`src/rtl/bhand_pkg.sv`:
```
// ---------------------------------------------------------------------------
// bhand_pkg
// Shared helpers for the bhand FIFO slice.
//   clog2   : ceiling log2. Sizes the pointers and the occupancy counter.
//   age_inc : adds a 0/1 strobe to an age value of a given width. At all-ones
//             the result either sticks (saturate) or rolls over to zero.
// ---------------------------------------------------------------------------
package bhand_pkg;

  // Widest age counter the increment helper can handle.
  localparam int AGE_CALC_W = 32;

  // Smallest number of bits that can hold 'value' distinct codes.
  function automatic int clog2(input int value);
    int result;
    result = 0;
    for (int i = 0; i < 32; i++) begin
      if ((64'd1 << i) < 64'(value)) result = i + 1;
    end
    return result;
  endfunction

  // The caller passes 'value' zero-extended and truncates the result back to
  // 'width' bits. An all-ones value is the only case where the two policies
  // (saturate or wrap) give different results.
  function automatic logic [AGE_CALC_W-1:0] age_inc(
    input logic [AGE_CALC_W-1:0] value,
    input logic                  inc,
    input int                    width,
    input bit                    saturate
  );
    logic [AGE_CALC_W-1:0] max_val;
    logic [AGE_CALC_W-1:0] cur;
    max_val = {AGE_CALC_W{1'b1}} >> (AGE_CALC_W - width);
    cur     = value & max_val;
    age_inc = cur;
    if (inc) begin
      if (cur == max_val) age_inc = saturate ? max_val : '0;
      else                age_inc = cur + 1'b1;
    end
  endfunction

endpackage

```
`src/rtl/bhand_age_ctr.sv`:
```
// ---------------------------------------------------------------------------
// bhand_age_ctr
// Age register for one FIFO slot. When the slot is written, the register
// loads the incoming age. On every other cycle it ages by the global strobe.
// Ports:
//   clk, rst_n : clock and asynchronous active-low reset
//   load       : this slot is being written this cycle
//   load_val   : initial age of the item being written
//   inc        : global age-increment strobe (cnt_en)
//   count      : current age stored in this slot
// ---------------------------------------------------------------------------
module bhand_age_ctr
  import bhand_pkg::*;
#(
  parameter int COUNT_WIDTH = 4,
  parameter int SATURATE    = 0
) (
  input  logic                   clk,
  input  logic                   rst_n,
  input  logic                   load,
  input  logic [COUNT_WIDTH-1:0] load_val,
  input  logic                   inc,
  output logic [COUNT_WIDTH-1:0] count
);

  logic [COUNT_WIDTH-1:0] next_count;

  // A freshly written item already sees this cycle's strobe, so the load path
  // and the hold path share the same increment.
  always_comb begin
    next_count = COUNT_WIDTH'(age_inc(AGE_CALC_W'(load ? load_val : count),
                                      inc, COUNT_WIDTH, SATURATE != 0));
  end

  // Age register for this slot.
  always_ff @(posedge clk or negedge rst_n) begin
    if (!rst_n) count <= '0;
    else        count <= next_count;
  end

endmodule

```
`src/rtl/bhand_fifo_age.sv`:
```
// ---------------------------------------------------------------------------
// bhand_fifo_age
// Register-array FIFO with valid/ready handshakes on both sides. It has an
// optional per-entry age counter, and the head entry's age is shown on ocount.
// Ports:
//   clk, rst_n                  : clock and asynchronous active-low reset
//   idata, idata_vld, idata_rdy : upstream handshake (idata_rdy = !full)
//   odata, odata_vld, odata_rdy : downstream handshake (odata_vld = !empty)
//   cnt_en                      : global age-increment strobe
//   icount                      : initial age of the incoming item
//   ocount                      : age of the head entry
//   level, full, empty          : occupancy status
// Both ready and valid come from the occupancy register only. This means
// neither handshake side has a combinational path to the other.
// ---------------------------------------------------------------------------
module bhand_fifo_age
  import bhand_pkg::*;
#(
  parameter int DATA_WIDTH   = 8,
  parameter int DEPTH        = 4,
  parameter int ENABLE_COUNT = 0,
  parameter int COUNT_WIDTH  = 4,
  parameter int SATURATE     = 0
) (
  input  logic                         clk,
  input  logic                         rst_n,
  input  logic [DATA_WIDTH-1:0]        idata,
  input  logic                         idata_vld,
  output logic                         idata_rdy,
  output logic [DATA_WIDTH-1:0]        odata,
  output logic                         odata_vld,
  input  logic                         odata_rdy,
  input  logic                         cnt_en,
  input  logic [COUNT_WIDTH-1:0]       icount,
  output logic [COUNT_WIDTH-1:0]       ocount,
  output logic [clog2(DEPTH+1)-1:0]    level,
  output logic                         full,
  output logic                         empty
);

  localparam int PTR_W = clog2(DEPTH);
  localparam int LVL_W = clog2(DEPTH + 1);
  localparam logic [PTR_W-1:0] LAST_PTR = PTR_W'(DEPTH - 1);
  localparam logic [LVL_W-1:0] FULL_LVL = LVL_W'(DEPTH);

  logic [DATA_WIDTH-1:0] mem [DEPTH];
  logic [PTR_W-1:0]      wr_ptr;
  logic [PTR_W-1:0]      rd_ptr;
  logic [LVL_W-1:0]      level_q;
  logic                  push;
  logic                  pop;

  // Pointers wrap explicitly at DEPTH-1, so DEPTH does not have to be a
  // power of two.
  function automatic logic [PTR_W-1:0] ptr_inc(input logic [PTR_W-1:0] p);
    return (p == LAST_PTR) ? '0 : p + PTR_W'(1);
  endfunction

  assign level     = level_q;
  assign full      = (level_q == FULL_LVL);
  assign empty     = (level_q == '0);
  assign idata_rdy = !full;
  assign odata_vld = !empty;
  assign push      = idata_vld && idata_rdy;
  assign pop       = odata_vld && odata_rdy;

  // Pointer and occupancy bookkeeping. When push and pop happen together,
  // both pointers advance and the level stays the same. When the FIFO is
  // full, push is already blocked, so a pop frees a slot that only becomes
  // writable on the next cycle.
  always_ff @(posedge clk or negedge rst_n) begin
    if (!rst_n) begin
      wr_ptr  <= '0;
      rd_ptr  <= '0;
      level_q <= '0;
    end else begin
      if (push) wr_ptr <= ptr_inc(wr_ptr);
      if (pop)  rd_ptr <= ptr_inc(rd_ptr);
      case ({push, pop})
        2'b10:   level_q <= level_q + LVL_W'(1);
        2'b01:   level_q <= level_q - LVL_W'(1);
        default: level_q <= level_q;
      endcase
    end
  end

  // Payload storage is not reset. Stale contents are never shown, because
  // odata is masked whenever the FIFO is empty.
  always_ff @(posedge clk) begin
    if (push) mem[wr_ptr] <= idata;
  end

  assign odata = odata_vld ? mem[rd_ptr] : '0;

  generate
    if (ENABLE_COUNT != 0) begin : g_age
      logic [COUNT_WIDTH-1:0] age [DEPTH];

      for (genvar i = 0; i < DEPTH; i++) begin : g_slot
        bhand_age_ctr #(
          .COUNT_WIDTH (COUNT_WIDTH),
          .SATURATE    (SATURATE)
        ) u_ctr (
          .clk      (clk),
          .rst_n    (rst_n),
          .load     (push && (wr_ptr == PTR_W'(i))),
          .load_val (icount),
          .inc      (cnt_en),
          .count    (age[i])
        );
      end

      assign ocount = odata_vld ? age[rd_ptr] : '0;
    end else begin : g_no_age
      logic unused_age_inputs;
      assign unused_age_inputs = ^{icount, cnt_en};
      assign ocount = '0;
    end
  endgenerate

endmodule

```
`config.mk`:
```
export PLATFORM = ihp-sg13g2
export DESIGN_NAME = bhand_fifo_age
export DESIGN_NICKNAME = d
export VERILOG_FILES = /design/src/rtl/bhand_pkg.sv /design/src/rtl/bhand_age_ctr.sv /design/src/rtl/bhand_fifo_age.sv
export SDC_FILE = /design/constraint.sdc
export NUM_CORES = 1
export LEC_CHECK = 0
export ABC_CLOCK_PERIOD_IN_PS = 1300
export BUFFER_PORTS_ARGS = -buffer_cell sg13g2_buf_4
export CORE_AREA = 25 25 126 129
export DETAILED_ROUTE_END_ITERATION = 8
export DIE_AREA = 0 0 151 154
export PLACE_DENSITY = 0.6
export SETUP_SLACK_MARGIN = 0.1
export SYNTH_ARGS = -nofsm -noshare
export SYNTH_HDL_FRONTEND = slang
export SYNTH_SLANG_ARGS = --single-unit
```
`constraint.sdc`:
```
create_clock -name clk -period 1.3 [get_ports clk]
set_input_delay 0.065 -clock clk [delete_from_list [all_inputs] [get_ports clk]]
set_output_delay 0.065 -clock clk [all_outputs]
set_load 0.02 [all_outputs]
```
* Yosys cells after proc, flatten, opt, wreduce, memory -nomap -nowiden
Memory sizes are Yosys's and may differ from the RTL's.
Index checks and enable logic that the tools add are counted.
** Word-level totals
- RAM bits :: 32
- Memories kept :: 1
- Input port bits :: 17
- Output and inout bits :: 19
- Flip-flop bits (word level) :: 7
** Memory list
- mem :: depth 4, bits a word 8, rd ports 1, clocked after Yosys merged registers in 0, wr ports 1, RTL line bhand_fifo_age.sv:46 : logic [DATA_WIDTH-1:0] mem [DEPTH];
** Operators by class
- Add/sub/neg operators :: 4
- Reductions and logical operators :: 6
- Multiplexer cells :: 6
- Equal/unequal tests :: 5
** Operators by type and width (count)
- $mux 8 :: 1
- $eq 2x2->1 const B :: 3
- $pmux 3 s2 :: 1
- $add 2x1->2 const B :: 2
- $mux 2 :: 2
- $add 3x1->3 const B :: 1
- $eq 3x3->1 const B :: 1
- $logic_not 3->1 :: 1
- $sub 3x1->3 const B :: 1
- $eq 2x1->1 const B :: 1
- $logic_and 1x1->1 :: 2
- $logic_not 1->1 :: 2
- $mux 1 :: 2
- $reduce_bool 2->1 :: 1

* Depth between registers and ports, before layout
Gate-level depths: netlist of the first run.
- Depth in word-level cells :: 5
- Mapped depth :: 8
- Gate-level depth less buffers :: 5

* Worst setup path before layout of the first run
No wires, ideal clock.
- Kind :: register to register
- Start :: reg level_q[0] (netlist: level[0])
- End :: mem mem[2][0]
- Path buffers :: 3
- Cell stages (with the launch flop) :: 9
- Slack :: 101 ps
- Arrival :: 1077 ps
- Clock period less this slack :: 1199 ps
- Cell sequence :: dfrbpq_1 > buf_8 > nor2_1 > and2_1 > buf_4 > inv_1 > and3_1 > buf_4 > mux2_1
** Between the ends
- Word-level cells in the longest chain between the ends :: 5
** RTL lines
- start, declared :: RTL line bhand_fifo_age.sv:49 : logic [LVL_W-1:0] level_q;
- start signal, assigned :: RTL line bhand_fifo_age.sv:80 : 2'b10: level_q <= level_q + LVL_W'(1);
- start signal, assigned :: RTL line bhand_fifo_age.sv:81 : 2'b01: level_q <= level_q - LVL_W'(1);
- start signal, assigned :: RTL line bhand_fifo_age.sv:82 : default: level_q <= level_q;
- $eq 3x3->1 :: RTL line bhand_fifo_age.sv:60 : assign full = (level_q == FULL_LVL);
- named net full :: RTL line bhand_fifo_age.sv:37 : output logic full,
- $logic_not 1->1 :: RTL line bhand_fifo_age.sv:62 : assign idata_rdy = !full;
- named net idata_rdy :: RTL line bhand_fifo_age.sv:29 : output logic idata_rdy,
- $logic_and 1x1->1 :: RTL line bhand_fifo_age.sv:64 : assign push = idata_vld && idata_rdy;
- $mux 1 :: RTL line bhand_fifo_age.sv:90 : if (push) mem[wr_ptr] <= idata;
- $mux 1 (not written as such) :: RTL line bhand_fifo_age.sv:90
- end, declared :: RTL line bhand_fifo_age.sv:46
The timed path passes the listed nets, and every way through them passes these cells.

* Worst setup path after layout of the first run
- Start :: reg rd_ptr[1]
- End :: out odata[7]
** Between the ends
- Word-level cells in the longest chain between the ends :: 2
** RTL lines
- start, declared :: RTL line bhand_fifo_age.sv:48 : logic [PTR_W-1:0] rd_ptr;
- start signal, assigned :: RTL line bhand_fifo_age.sv:78 : if (pop) rd_ptr <= ptr_inc(rd_ptr);
- $mem_v2 4x8
- $mux 8 :: RTL line bhand_fifo_age.sv:93 : assign odata = odata_vld ? mem[rd_ptr] : '0;
- end, declared :: RTL line bhand_fifo_age.sv:30 : output logic [DATA_WIDTH-1:0] odata,
Every way passes these cells.

==> results.json, run 1 <==
{
  "drive_gt1_share_pct": 24.88,
  "min_path_cells": 2,
  "ant_nets": 0,
  "maxCapViolCount": 0,
  "fillers": 632,
  "crit_fanout": 8,
  "wl_metal2_mm": 3.171,
  "maxUsedRoutingLayer": "Metal3",
  "grt_pass1_wl_mm": 8.856,
  "cp.required_ps": 1240,
  "die_w_um": 151,
  "cts_buffers": 9,
  "post-place-ws_ps": 62.35,
  "synth_area_per_cell_sq_um": 24.23,
  "rsz0062_at_grt": "true",
  "cts_num_sinks": 39,
  "synth_xor_area_share_pct": 1.688,
  "finalPower_w": 0.005125,
  "seqCellArea_sq_mm": 0.001911,
  "drt_first_pass_iters": 3,
  "postSynthCellCount": 142,
  "synth_cell_types": 26,
  "nets": 235,
  "synth_comb_area_leader": "multiplexers",
  "cts_max_level": 3,
  "yosys.area_share.simple_pct": 8.439,
  "routed-wl-metal3_mm": 2.574,
  "yosysSeqAreaShare_pct": 55.54,
  "cp.arrival_ps": 1060,
  "status": "completed",
  "crit_path_start_kind": "register",
  "grt_max_degree": 9,
  "finalSetupViolCount": 0,
  "cts_tree": "built",
  "fin_setup_tns_ps": 0,
  "ir_drop_mv": 7.123,
  "wl_per_cell_um": 26.47,
  "power_leakage_nw": 399.7,
  "drv_fanout": 0,
  "synth_mux_area_share_pct": 27.22,
  "synth-compound-area-share_pct": 1.951,
  "cts.reportedPaths.clkPinSlew_ps": 40,
  "crit_type": "reg2out",
  "netlist_area_sq_mm": 0.003440,
  "crit_chain": "buf_1 -> mux4_1 -> nor2b_1 -> buf_4",
  "antenna_cells": 0,
  "ys_seq_elements": 39,
  "grt_pass1_vias": 1290,
  "grtUsageTotal_pct": 3.640,
  "num_vias": 1146,
  "io_pins": 36,
  "dpl.hpwl_mm": 4.265,
  "numPortBuffers": 26,
  "report.final.slew_viol_count": 0,
  "wl_mm": 5.745,
  "timing.final.crit_share_pct": 86.33,
  "core-area_sq_mm": 0.01024,
  "multi_input_area_sq_mm": 0.001359,
  "crit_path_max_incr_delay_ps": 350,
  "finalHoldViolCount": 0,
  "p_per_area_mw_per_mm2": 1214,
  "clockBufferDepth": 2,
  "well_tap_count": 0,
  "start_util_pct": 33.60,
  "root_buffer": "buf_4",
  "gr-total-overflow": 0,
  "relSlewSlack_pct": 89.35,
  "ys.flop_type": "dfrbpq_1",
  "worst_r2r_path_depth": 7,
  "num_rows": 27,
  "chipHeight_um": 154,
  "end_kind": "primary output",
  "gp_congestion": 0.4735,
  "antenna_found_initial": 0,
  "drt-initial-drc-count": 65,
  "die_area_sq_mm": 0.02325,
  "yosysWarningCount": 1,
  "cp_slowest_cell": "dfrbpq_1",
  "fin_skew_ps": 4.724,
  "finalWorstSetupSlack_ps": 177.7,
  "drc": 0,
  "area_growth_pct": 22.73,
  "worstMarginPinSlew_ps": 267.1,
  "layout_min_cycle_time_ps": 1122,
  "max_freq_ghz": 0.8910,
  "holdCritPathClass": "in2reg",
  "avgViaCountPerCell": 5.281,
  "clkLatencyLatePin_ps": 220,
  "hold_ws_ps": 41.05,
  "metal4_length_um": 0
}
power by group:
part	switching [W]	internal, W	total [W]
Clock	0.000263	0.000256	0.000519
Sequential	0.000226	0.00244	0.00267
Combinational	0.000739	0.00120	0.00194
Total	0.00123	0.00390	0.00513
path summary, 6_finish.rpt:
path                            from        end  slack, ps
min                         idata[7]  mem[2][7]         40
max reg2reg                 level[0]  mem[2][4]        250
min reg2reg                wr_ptr[0]  wr_ptr[0]        310
max                        rd_ptr[1]   odata[7]        180
max in group asynchronous      rst_n  rd_ptr[0]       1220
min in group asynchronous      rst_n  wr_ptr[0]         60
cell usage in the layout (no fill, tap or decap):
cell type,instances
a21o_1,1
a21oi_1,3
and2_1,1
and3_1,1
and4_1,1
buf_1,10
buf_2,6
buf_4,37
dfrbpq_1,39
inv_1,5
mux2_1,26
mux2_2,8
mux4_1,8
nand2_1,5
nand2b_1,2
nand3_1,2
nor2_1,3
nor2b_1,10
nor3_1,3
nor3_2,3
o21ai_1,3
tiehi,32
tielo,4
xnor2_1,3
xor2_1,1
per-layer routing:
metal,up-vias,global-route usage [%]
Metal4,0,0
Metal1,652,-
Metal2,494,8.866
Metal3,0,5.967
Metal5,-,0
kinds of logic after synthesis:
group / count (synthesis)
other cells: 2
xor+xnor: 4
buf+inv: 17
compound gates: 7
simple gates: 31
flops: 39
mux: 42
sequential cells by signal, indices dropped and copies added (netlist names):
register and flops:
rd_ptr 2, level 3, wr_ptr 2, mem 32
final cells by class:
cell class	count	share of cell area (%)
Sequential cell	39	45.25
Multi-Input combinational cell	84	32.19
Timing Repair Buffer	44	12.63
Tie cell	36	6.188
Clock buffer	9	3.094
Inverter	4	0.5157
Clock inverter	1	0.1289
cells in the mapped netlist (2+ instances only):
cell type	n	area, sq um
nand2_1	5	36.29
xnor2_1	3	43.55
mux2_1	26	471.7
nor2b_1	10	90.72
mux4_1	8	304.8
buf_4	4	58.06
mux2_2	8	159.7
dfrbpq_1	39	1911
nor3_2	2	32.66
nor3_1	4	36.29
a21oi_1	3	27.22
nand2b_1	2	18.14
inv_1	4	21.77
nor2_1	3	21.77
o21ai_1	3	27.22
nand3_1	2	18.14
buf_1	7	50.80
critical path, delay by kind of cell, from the launching register on:
family	cells	cell delay, ps
flip-flops	1	350
AND/OR/NAND/NOR	1	110
buffers and inverters	2	270
multiplexers	1	90
what timing repair did:
item / 4_1_cts / 5_1_grt
setup endpoints to repair: 14 / 15
gates resized for setup: 2 / 3
hold endpoints to repair: 0 / 0
setup buffers: 2 / 0
hold buffers: 0 / 0
through the flow:
stage	util [%]	cells	cell area (sq um)
floorplan	-	176	3687
global placement	39.48	205	4042
detailed placement	39.48	205	4042
CTS	41.13	217	4211
global route	41.24	217	4222
finish	41.24	217	4222
Note: power is estimated with default switching activity, not from simulation.
==> inputs of run 2 (changes only) <==
ABC_CLOCK_PERIOD_IN_PS = 1000   (was 1300)
PLACE_DENSITY = 0.62   (was 0.6)
clock period = 1 ns   (was 1.3 ns; I/O delays follow)
==> run 2 against run 1 <==
Routed wire length hardly changed. Critical path depth unchanged. Cell count is 6.9% higher. Non-clock buffer count rose by 10. Sequential cell count is the same. Utilization is 4.5 points higher. Via count rose by 3.6%. Total power rose by 47%. Setup slack worse by 170 ps. Sequential power is 31% higher. Count of clock-buffer cells in the layout is 5 higher. Largest power group unchanged.
==> results.json, run 2 (synthesized netlist as in run 1, its figures left out) <==
{
  "max_freq_ghz": 1.007,
  "cts_max_level": 3,
  "crit_type": "reg2out",
  "area_growth_pct": 36.23,
  "crit_path_start_kind": "register",
  "maxUsedRoutingLayer": "Metal4",
  "post-place-ws_ps": 33.33,
  "reg2reg_to": "mem[0][3]",
  "chipHeight_um": 154,
  "max_flop_register": "mem",
  "rsz0062_at_grt": "true",
  "drt_first_pass_iters": 4,
  "p_per_area_mw_per_mm2": 1613,
  "fin_skew_ps": 2.694,
  "num_rows": 27,
  "drc": 0,
  "cts.reportedPaths.clkPinSlew_ps": 40,
  "drt-initial-drc-count": 61,
  "relSlewSlack_pct": 93.51,
  "maxCapViolCount": 0,
  "start_util_pct": 33.60,
  "hold_ws_ps": 29.34,
  "fin_util_pct": 45.77,
  "die_area_sq_mm": 0.02325,
  "cp_top_family": "multiplexers",
  "nets": 245,
  "core-area_sq_mm": 0.01024,
  "grt_pass1_vias": 1337,
  "layout_min_cycle_time_ps": 992.6,
  "dpl.hpwl_mm": 4.293,
  "finalPower_w": 0.007560,
  "largest_reg_flops": 32,
  "min_path_cells": 2,
  "fin_setup_tns_ps": 0,
  "routed-wl-metal3_mm": 2.510,
  "cp.required_ps": 950,
  "cts_num_sinks": 39,
  "root_buffer": "buf_4",
  "cts_buffers": 9,
  "drv_fanout": 0,
  "finalWorstSetupSlack_ps": 7.385,
  "grt_max_degree": 9,
  "finalSetupViolCount": 0,
  "ir_drop_mv": 11.55,
  "crit_fanout": 4,
  "timing.final.crit_share_pct": 99.26,
  "fillers": 597,
  "clkLatencyLatePin_ps": 220,
  "worst_r2r_path_depth": 6,
  "numPortBuffers": 26,
  "wl_metal2_mm": 3.198,
  "worstHoldStart": "idata[4]",
  "wl_mm": 5.740,
  "r2r-start": "level[1]",
  "crit_path_max_incr_delay_ps": 230,
  "antenna_cells": 0,
  "cp_slowest_cell": "mux4_1",
  "holdCritPathClass": "in2reg",
  "gp_congestion": 0.4744,
  "worstMarginPinSlew_ps": 162.7,
  "avgViaCountPerCell": 5.116,
  "io_pins": 36,
  "finalHoldViolCount": 0,
  "grt_pass1_wl_mm": 8.762,
  "power_leakage_nw": 383.3,
  "end_kind": "primary output",
  "layout_commonest_cell": "dfrbpq_1",
  "num_vias": 1187,
  "metal4_length_um": 30,
  "antenna_found_initial": 0,
  "drive_gt1_share_pct": 35.78,
  "cts_tree": "built",
  "report.final.slew_viol_count": 0,
  "well_tap_count": 0,
  "min_to": "mem[3][4]",
  "path_buf_inv": 2,
  "grtUsageTotal_pct": 3.592,
  "cp.arrival_ps": 940,
  "clockBufferDepth": 2,
  "layout_common_cells": "dfrbpq_1 (34), tiehi (32), mux2_1 (26), buf_4 (26), buf_8 (21)",
  "gr-total-overflow": 0,
  "wl_per_cell_um": 24.74,
  "status": "completed",
  "rrSetupSlack_ps": 70,
  "ant_nets": 0,
  "crit_chain": "buf_2 -> mux4_1 -> nor2b_2 -> buf_4",
  "die_w_um": 151
}
run 2: cell count changes in the layout (fill, tap and decap cells not counted), moves of 3 or more:
cell / delta
buf_8: +21
buf_4: -11
nor2b_1: -8
nor2b_2: +8
dfrbpq_1: -5
dfrbpq_2: +5
buf_1: +3
run 2: layout make-up:
class                   count  area, sq um  area share (%)
clock buffers              14        166.9           3.562
clock inverters             1        5.443          0.1161
inverters                   4        27.22          0.5807
multi-input cells          84         1397           29.81
flip-flops and latches     39         1920           40.96
tie cells                  36        261.3           5.575
repair buffers             54        909.0           19.40
run 2: layer usage:
| metal | global-route usage [%] | up-vias |
|---|---|---|
| Metal1 | - | 674 |
| Metal2 | 8.632 | 509 |
| Metal3 | 5.983 | 4 |
| Metal4 | 0 | 0 |
| Metal5 | 0 | - |
run 2: timing repair:
action                     CTS  global route
hold buffers                 0             0
setup buffers               10             0
resized for setup           31            14
gates cloned                 0             0
setup endpoints to repair   35            47
pin swaps                    3             2
run 2: through the flow:
step                cells  area [sq um]
floorplan             176          3714
detailed placement    207          4155
CTS                   232          4578
global placement      207          4155
finish                232          4687
global route          232          4687
run 2: how the worst max path moves through the flow:
stage,startpoint,depth (start not counted),end,slack (ps)
2_1_floorplan,level[0],6,mem[1][0],-100
6_report,rd_ptr[0],4,odata[2],7
3_3_place_gp,level[0],6,mem[0][4],30
5_1_grt,rd_ptr[0],4,odata[3],-70
3_5_place_dp,level[0],6,mem[0][3],30
4_1_cts,level[2],6,odata[6],-10
run 2: where the power goes:
part	internal [W]	switching, W
registers	0.00319	0.000304
clock network	0.000389	0.000352
logic	0.00224	0.00109
run 2: worst register-to-register path: stages (launching register included):
cell and delay (ps):
dfrbpq_2 200, nor2_2 40, and2_2 120, inv_4 40, nand3_1 140, buf_2 140, mux2_1 140
